`src/rtl/mem_burst_reader.sv`:
```
// Burst reader: issues up to num_words tagged read commands from a base address,
// keeps at most MAX_OUTSTANDING in flight, and forwards returned data downstream.
module mem_burst_reader #(
  parameter int ADDR_STEP       = 16,
  parameter int MAX_OUTSTANDING = 8,
  parameter int LEN_WIDTH       = 16
) (
  input  logic                 Mem_Clk,
  input  logic                 Mem_Rst,
  input  logic                 start,
  input  logic [31:0]          base_addr,
  input  logic [LEN_WIDTH-1:0] num_words,
  output logic                 busy,
  output logic                 done,
  output logic                 tag_err,
  output logic [31:0]          Mem_Cmd_Address,
  output logic                 Mem_Cmd_RNW,
  output logic                 Mem_Cmd_Valid,
  output logic [31:0]          Mem_Cmd_Tag,
  input  logic                 Mem_Cmd_Ack,
  input  logic [143:0]         Mem_Rd_Dout,
  input  logic [31:0]          Mem_Rd_Tag,
  input  logic                 Mem_Rd_Valid,
  output logic                 Mem_Rd_Ack,
  output logic [143:0]         dout,
  output logic                 dout_valid,
  input  logic                 dout_ready
);

  typedef enum logic [1:0] {IDLE, ISSUE, DRAIN, DONE} state_t;

  localparam logic [3:0]           MAX_OUT = 4'(MAX_OUTSTANDING);
  localparam logic [31:0]          STEP    = 32'(ADDR_STEP);
  localparam logic [LEN_WIDTH-1:0] ONE     = LEN_WIDTH'(1);

  state_t               state, state_next;
  logic [31:0]          cmd_addr;
  logic [LEN_WIDTH-1:0] len, issued, returned;
  logic [3:0]           outstanding;
  logic                 tag_err_q;

  logic active, start_ok, cmd_acc, rd_acc, rd_acc_active;
  logic last_cmd, last_rd, tag_bad;

  assign active        = (state == ISSUE) || (state == DRAIN);
  assign start_ok      = (state == IDLE) && start;
  assign cmd_acc       = Mem_Cmd_Valid && Mem_Cmd_Ack;
  assign rd_acc        = Mem_Rd_Valid && Mem_Rd_Ack;
  assign rd_acc_active = rd_acc && active;
  assign last_cmd      = cmd_acc && (issued == len - ONE);
  assign last_rd       = rd_acc_active && (returned == len - ONE);
  // Outside a burst every read is unexpected, so any valid beat is an error.
  assign tag_bad       = active ? (rd_acc && (Mem_Rd_Tag != 32'(returned))) : Mem_Rd_Valid;

  assign Mem_Cmd_RNW     = 1'b1;
  assign Mem_Cmd_Address = cmd_addr;
  assign Mem_Cmd_Tag     = 32'(issued);
  assign tag_err         = tag_err_q;

  // NOTE: state register alone is clocked; all decoding lives in the always_comb below.
  always_ff @(posedge Mem_Clk or posedge Mem_Rst) begin
    if (Mem_Rst) state <= IDLE;
    else         state <= state_next;
  end

  // NOTE: every output gets a default before the case, so no path leaves one unassigned (no latches).
  always_comb begin
    state_next    = state;
    busy          = (state != IDLE);
    done          = 1'b0;
    Mem_Cmd_Valid = 1'b0;
    dout          = '0;
    dout_valid    = 1'b0;
    Mem_Rd_Ack    = 1'b1;
    case (state)
      IDLE: begin
        if (start) state_next = (num_words == '0) ? DONE : ISSUE;
      end
      ISSUE: begin
        Mem_Cmd_Valid = (issued < len) && (outstanding < MAX_OUT);
        dout          = Mem_Rd_Dout;
        dout_valid    = Mem_Rd_Valid;
        Mem_Rd_Ack    = dout_ready;
        if (last_cmd) state_next = last_rd ? DONE : DRAIN;
      end
      DRAIN: begin
        dout       = Mem_Rd_Dout;
        dout_valid = Mem_Rd_Valid;
        Mem_Rd_Ack = dout_ready;
        if (last_rd) state_next = DONE;
      end
      DONE: begin
        done       = 1'b1;
        state_next = IDLE;
      end
      default: state_next = IDLE;
    endcase
  end

  // NOTE: sequential state uses non-blocking assignments so every register sees pre-edge values.
  always_ff @(posedge Mem_Clk or posedge Mem_Rst) begin
    if (Mem_Rst) begin
      cmd_addr    <= '0;
      len         <= '0;
      issued      <= '0;
      returned    <= '0;
      outstanding <= '0;
      tag_err_q   <= 1'b0;
    end else if (start_ok) begin
      cmd_addr    <= base_addr;
      len         <= num_words;
      issued      <= '0;
      returned    <= '0;
      outstanding <= '0;
      tag_err_q   <= 1'b0;
    end else begin
      if (cmd_acc) begin
        issued   <= issued + ONE;
        cmd_addr <= cmd_addr + STEP;
      end
      if (rd_acc_active) returned <= returned + ONE;
      // A return with nothing in flight is a protocol error; don't let the count wrap.
      if (cmd_acc && !(rd_acc_active && outstanding != '0))
        outstanding <= outstanding + 4'd1;
      else if (!cmd_acc && rd_acc_active && outstanding != '0)
        outstanding <= outstanding - 4'd1;
      if (tag_bad) tag_err_q <= 1'b1;
    end
  end

endmodule

```
`config.mk`:
```
export PLATFORM = ihp-sg13g2
export DESIGN_NAME = mem_burst_reader
export DESIGN_NICKNAME = d
export VERILOG_FILES = /design/src/rtl/mem_burst_reader.sv
export SDC_FILE = /design/constraint.sdc
export NUM_CORES = 1
export LEC_CHECK = 0
export BUFFER_PORTS_ARGS = -buffer_cell sg13g2_buf_4
export CORE_ASPECT_RATIO = 0.7
export CORE_MARGIN = 20
export CORE_UTILIZATION = 37
export DETAILED_ROUTE_END_ITERATION = 6
export PLACE_DENSITY = 0.67
export SETUP_SLACK_MARGIN = 0.4
export SLEW_MARGIN = 20
export SYNTH_ARGS = -nofsm -noshare
export SYNTH_HDL_FRONTEND = slang
export SYNTH_SLANG_ARGS = --single-unit
export TNS_END_PERCENT = 20
```
`constraint.sdc`:
```
create_clock -name Mem_Clk -period 2.67 [get_ports Mem_Clk]
set_input_delay 0.534 -clock Mem_Clk [delete_from_list [all_inputs] [get_ports Mem_Clk]]
set_output_delay 0.534 -clock Mem_Clk [all_outputs]
set_load 0.01 [all_outputs]
```
==> results of run 1 <==
stage by stage:
step / cell area (um2) / setup WS, ns / util, % / cells
2_1_floorplan: 13000 / 0.423 / - / 967
3_3_place_gp: 18800 / 0.621 / 55.8 / 1364
3_5_place_dp: 18800 / 0.575 / 55.8 / 1364
4_1_cts: 19600 / 0.362 / 58.2 / 1392
5_1_grt: 19700 / 0.356 / 58.4 / 1397
6_report: 19700 / 0.444 / 58.4 / 1397
power by group through the flow:
stage	Sequential, uW	Combinational (uW)	Clock [uW]
4_1_cts	1880	616	1360
5_1_grt	1880	662	1400
2_1_floorplan	1830	302	0
3_5_place_dp	1890	613	0
3_3_place_gp	1890	607	0
6_report	1880	616	1340
cells in the final DEF, fill, tap and decap left out:
master	n
tielo	16
nand2b_1	28
nand3b_1	19
a21oi_2	1
and2_1	165
nor2b_2	2
o21ai_1	42
nand3_1	39
buf_2	10
nor4_2	7
a21o_1	12
or4_1	1
nand2_1	48
nor2_1	57
buf_4	428
nor2b_1	16
buf_1	81
or3_1	5
nor3_1	27
nand4_1	37
a21oi_1	35
buf_16	16
xnor2_1	28
nor3_2	2
a22oi_1	12
buf_8	2
and3_1	4
mux2_1	34
nor4_1	17
tiehi	1
xor2_1	39
and4_1	5
dfrbpq_1	87
or2_1	5
nor2_2	1
a221oi_1	16
inv_1	52
final cells by class:
class                   instances  area, um2
flip-flops and latches         87       4260
clock buffers                  17        749
fillers                      1874      14000
inverters                      43        234
multi-input cells             704       7370
clock inverters                 9       49.0
tie cells                      17        123
repair buffers                520       6910
what timing repair did:
item	CTS	global route
gates resized for setup	0	4
setup buffers	2	5
pin swaps	1	1
endpoints found under the setup margin	26	28
hold buffers	0	0
logic make-up (layout without fill, tap and decap cells):
| group | after synthesis | in the layout | synth area share [%] |
|---|---|---|---|
| xor+xnor | 67 | 67 | 7.53 |
| other cells | 2 | 17 | 0.112 |
| buf+inv | 159 | 589 | 9.98 |
| simple gates | 485 | 485 | 35.2 |
| mux | 34 | 34 | 4.77 |
| compound gates | 118 | 118 | 9.46 |
| flops | 87 | 87 | 33.0 |
routing by layer:
layer | wire length, um | track usage, %
Metal5 | 33 | 0.0267
Metal3 | 22600 | 20.3
Metal4 | 837 | 0.134
Metal2 | 25300 | 28.8
state kept, by name (all words and copies together), names as in the netlist:
register / flops
Mem_Cmd_Address: 32
issued: 16
len: 16
outstanding: 4
returned: 16
state: 2
tag_err: 1
worst reg2reg max path, stage delays in order (launching register included):
cell	delay, ns
dfrbpq_1	0.23
nor2b_2	0.11
o21ai_1	0.20
nand4_1	0.28
nor2_2	0.19
nand3_1	0.10
o21ai_1	0.36
buf_2	0.24
nand3_1	0.12
a221oi_1	0.17
worst max-delay path by stage:
stage | start | to | depth (start not counted)
detailed placement | Mem_Cmd_Ack | Mem_Cmd_Address[31]$_DFFE_PP0P_ | 8
CTS | len[8]$_DFFE_PP0P_ | Mem_Cmd_Valid | 9
global placement | Mem_Cmd_Ack | Mem_Cmd_Address[24]$_DFFE_PP0P_ | 9
global route | state[0]$_DFFE_PP0P_ | dout[96] | 8
finish | len[5]$_DFFE_PP0P_ | Mem_Cmd_Valid | 8
floorplan | Mem_Rst | Mem_Cmd_Address[0]$_DFFE_PP0P_ | 1
==> reports/qor.txt, run 1 <==
status -> finished, violations left
violations in the final reports -> fanout limit
Hold Crit Depth -> 2
yosys warns -> 1
Power Density -> 194 mW/mm2
Comb pwr share -> 16.1%
Clock transition at path regs -> 0.03 ns
Sequential Power Share -> 49.0%
main area contributors after synthesis -> dfrbpq_1, and2_1, mux2_1
Pwr Total -> 3830 uW
clock power share -> 34.9%
Slowest-stage cell, CP -> dfrbpq_1
share of layout cells above drive strength 1 -> 33.6%
Psw -> 739 uW
reg-to-reg endpoint -> Mem_Cmd_Address[31]$_DFFE_PP0P_
antenna-violating nets left -> 0
Max-slew headroom -> 83.9%
Total GRT Usage -> 12.1%
die height -> 196 um
Yosys top cell by area -> dfrbpq_1
vias in the first global route -> 8381
IO Port Bufs -> 427
CP top delay family -> simple AND/OR/NAND/NOR gates
Synth top cells by count -> and2_1, dfrbpq_1, buf_1
Worst EP arrival -> 1.69 ns
Finish-stage setup viols -> 0
required time of the critical path -> 2.14 ns
skew final -> 0.00628 ns
fin crit period -> 2.23 ns
initial antenna violation count -> 0
CP Capture Type -> primary output
critical path type -> flop to primary output
sequential area share after synthesis -> 33.0%
Via density -> 5.79
first-pass GRT wire length -> 69100 um
Sum Neg Setup Slack -> 0 ns
via count -> 8092
unrepaired setup endpoints after global routing -> yes
Max Slew Vio Count -> 0
Leakage Power -> 1.04 uW
library cells used by synthesis -> 35
die area -> 0.0517 mm2
Min-Delay Endpoint -> tag_err$_DFFE_PP0P_
Hold Crit Class -> flop to flop
DPL Wire Length -> 43100 um
grt ovf -> 0
routed length per instance -> 34.9 um
area grow syn2layout -> 52.5%
CTS tree -> built
max-fanout violation count -> 1
Switching Fraction -> 19.3%
Worst Tran Pin Value -> 0.404 ns
Clock Tree Buf Depth -> 2
area fraction of the dominant cell type after synthesis -> 33.0%
DRC -> 0
Reg2Reg Depth -> 9
final hold violations -> 0
largest net degree at the start of global routing -> 17
Post-synth top flop -> dfrbpq_1
reg2reg start -> issued[14]$_DFFE_PP0P_
fin nets -> 1620
Root Buffer -> buf_8
internal power -> 3090 uW
Tcrit/Tclk final -> 83.4%
H-tree depth -> 4
hold_ws -> 0.283 ns
I/O pin cnt -> 445
DIE WIDTH -> 263 um
number of max-cap violations -> 0
mapped cell area -> 0.0129 mm2
gpl congestion -> 0.618
crit-path max FO -> 8
Clock Latency Late Sink -> 0.30 ns
Initial Utilization -> 38.3%
CP Launch Type -> flop
number of cell rows -> 40
Yosys reg bits -> 87
HP Start -> tag_err$_DFFE_PP0P_
CTS sink count -> 87
Num CTS Buffers -> 17
Core ar. -> 0.0337 mm2
crit path buf inv count -> 1
top-count cell post-synth -> and2_1
Peak VDD IR -> 0.00736 V
Initial DRT Pass Iterations -> 4
Detailed Route WL -> 48700 um
Tapcells -> 0
reg2reg setup slack -> 0.53 ns
Achievable Freq -> 449 MHz
Avg Inst Size Synth -> 13.6 um2
drt first-iter violations -> 397
CP Cell Sequence -> nand2b_1, nand3_1, nor3_1, nor4_2, a21oi_2, a21o_1, and4_1, buf_4
diode count -> 0
CP max stage delay -> 0.28 ns
synthesized instance count -> 952
No activity file was read; power rests on OpenSTA's default activity.
==> inputs of run 2 (changes only) <==
- clock period: 2.67 -> 2.3 ns (I/O delays scaled with it)
==> run 2 against run 1 <==
- the flow still finishes with violations (fanout limit)
- worst hold slack better by 0.018 ns
- setup slack lost 0.13 ns
- sequential share of layout area decreased by 0.41 points
- final cell count up 2.9%
- core utilization rose by 1.6 points
- via count grew 2.4%
- sequential cell count stayed put
- total power grew 16%
==> reports/qor.txt, run 2 (synthesized netlist as in run 1, its figures left out) <==
status -> finished, violations left
violations in the final reports -> fanout limit
grt ovf -> 0 (unchanged)
Slowest-stage cell, CP -> nor4_2
Sum Neg Setup Slack -> 0 ns (unchanged)
number of cell rows -> 40 (unchanged)
die height -> 196 um (unchanged)
most frequent cells in the layout -> buf_4, and2_1, buf_1, dfrbpq_1, nor2_1
Max Slew Vio Count -> 0 (unchanged)
Achievable Freq -> 504 MHz
Worst EP arrival -> 2.16 ns (+0.47 ns)
Worst Tran Pin Value -> 0.370 ns (-0.0343 ns)
Top cell by count, worst path -> buf_1
required time of the critical path -> 2.48 ns (+0.34 ns)
routed length per instance -> 33.7 um (-3.3%)
Initial Utilization -> 38.3% (unchanged)
final hold violations -> 0 (unchanged)
Root Buffer -> buf_8
share of layout cells above drive strength 1 -> 36.8% (+3.2 points)
Clock transition at path regs -> 0.03 ns (about the same)
Clock Latency Late Sink -> 0.30 ns (about the same)
DP Worst Slack -> 0.235 ns (-0.340 ns)
DPL Wire Length -> 41900 um (-2.7%)
max-fanout violation count -> 1 (unchanged)
gpl congestion -> 0.637 (+3.1%)
Power Density -> 220 mW/mm2 (+13%)
Via density -> 5.77 (-0.46%)
fin nets -> 1660 (+2.5%)
Tcrit/Tclk final -> 86.3%
Core ar. -> 0.0337 mm2 (unchanged)
CP Launch Type -> flop
via count -> 8285 (+2.4%)
initial antenna violation count -> 0 (unchanged)
Clock Tree Buf Depth -> 2 (unchanged)
CP max stage delay -> 0.23 ns (-0.05 ns)
Max-slew headroom -> 85.3% (+1.4 points)
diode count -> 0 (unchanged)
drt first-iter violations -> 398 (+0.25%)
Min-Delay Endpoint -> tag_err$_DFFE_PP0P_
DIE WIDTH -> 263 um (unchanged)
reg2reg setup slack -> 0.32 ns (-0.21 ns)
flip-flop count of the largest register after layout -> 32 (unchanged)
antenna-violating nets left -> 0 (unchanged)
Tapcells -> 0 (unchanged)
reg-to-reg endpoint -> state[0]$_DFFE_PP0P_
setup ws final -> 0.316 ns (-0.128 ns)
Reg2Reg Depth -> 16 (+7)
skew final -> 0.00833 ns (+0.00205 ns)
Crit path depth -> 16 (+8)
vias in the first global route -> 8459 (+0.93%)
CTS sink count -> 87 (unchanged)
DRC -> 0 (unchanged)
Peak VDD IR -> 0.00409 V (-44%)
CP top delay family -> simple AND/OR/NAND/NOR gates
die area -> 0.0517 mm2 (unchanged)
leading cell type in the layout, fill and taps excluded -> buf_4
I/O pin cnt -> 445 (unchanged)
Hold Crit Depth -> 2 (unchanged)
unrepaired setup endpoints after global routing -> yes
H-tree depth -> 4 (unchanged)
Total GRT Usage -> 11.9% (-0.18 points)
Hold Crit Class -> flop to flop
number of max-cap violations -> 0 (unchanged)
IO Port Bufs -> 427 (unchanged)
Detailed Route WL -> 48500 um (-0.52%)
area grow syn2layout -> 56.7%
crit path buf inv count -> 9 (+8)
CTS tree -> built
Leakage Power -> 1.02 uW (-2.3%)
CP Capture Type -> flop
Finish-stage setup viols -> 0 (unchanged)
Initial DRT Pass Iterations -> 5 (+1)
largest net degree at the start of global routing -> 17 (unchanged)
HP Start -> tag_err$_DFFE_PP0P_
fin crit period -> 1.98 ns
first-pass GRT wire length -> 68500 um (-0.84%)
Num CTS Buffers -> 17 (unchanged)
critical path type -> flop to flop
crit-path max FO -> 5 (-3)
CP Cell Sequence -> nand2b_1, buf_1, buf_1, buf_1, buf_1, buf_1, buf_1, buf_1, buf_1, buf_1, o21ai_1, and4_1, nand4_1, nor4_2, a21oi_1, a21o_1
reg2reg start -> issued[0]$_DFFE_PP0P_
run 2: cell type report:
cell class	count	area [um2]
Sequential cell	87	4300
Inverter	43	243
Clock inverter	9	49.0
Fill cell	1845	13500
Timing Repair Buffer	560	7380
Multi-Input combinational cell	704	7400
Clock buffer	17	749
Tie cell	17	123
run 2: metal layers:
| metal | part of all wire (%) | track usage [%] | wire (um) | up-vias |
|---|---|---|---|---|
| Metal2 | 52 | 28.9 | 25400 | 3845 |
| Metal5 | 0.049 | 0 | 24 | - |
| Metal4 | 2.5 | 0.126 | 1240 | 8 |
| Metal1 | - | - | - | 4189 |
| Metal3 | 45 | 19.6 | 21800 | 243 |
run 2: stage by stage:
stage                     cell area, um2  cells  total power (uW)  util (%)  hold WS (ns)
after CTS                          20000   1419              4470      59.3         0.295
after floorplan                    13000    967              2470         -         0.287
after global placement             18900   1370              2890      55.9         0.277
after global routing               20200   1437              4580      60.0         0.306
final                              20200   1437              4450      60.0         0.301
after detailed placement           18900   1370              2900      55.9         0.286
run 2: power breakdown:
part / switching (uW) / internal, uW
clock network: 512 / 1050
logic: 260 / 448
registers: 90.3 / 2090
total: 863 / 3590
run 2: worst min-delay path, cell delays in order, from the launching register on:
cell	delay [ns]
dfrbpq_1	0.19
a21oi_1	0.05
nor2_1	0.03
run 2: repair_timing:
action                     4_1_cts  5_1_grt
setup endpoints to repair      132      105
pin swaps                        8       14
setup buffers                   23       18
hold buffers                     0        0
gates resized for setup         48       22
run 2: worst max-delay path by stage:
| stage | start | endpoint | slack, ns |
|---|---|---|---|
| finish | issued[0]$_DFFE_PP0P_ | state[0]$_DFFE_PP0P_ | 0.32 |
| global route | len[0]$_DFFE_PP0P_ | Mem_Cmd_Valid | 0.25 |
| CTS | state[1]$_DFFE_PP0P_ | dout[140] | 0.38 |
| detailed placement | issued[14]$_DFFE_PP0P_ | Mem_Cmd_Address[23]$_DFFE_PP0P_ | 0.24 |
| global placement | issued[14]$_DFFE_PP0P_ | Mem_Cmd_Address[23]$_DFFE_PP0P_ | 0.32 |
| floorplan | dout_ready | returned[15]$_DFFE_PP0P_ | 0.68 |
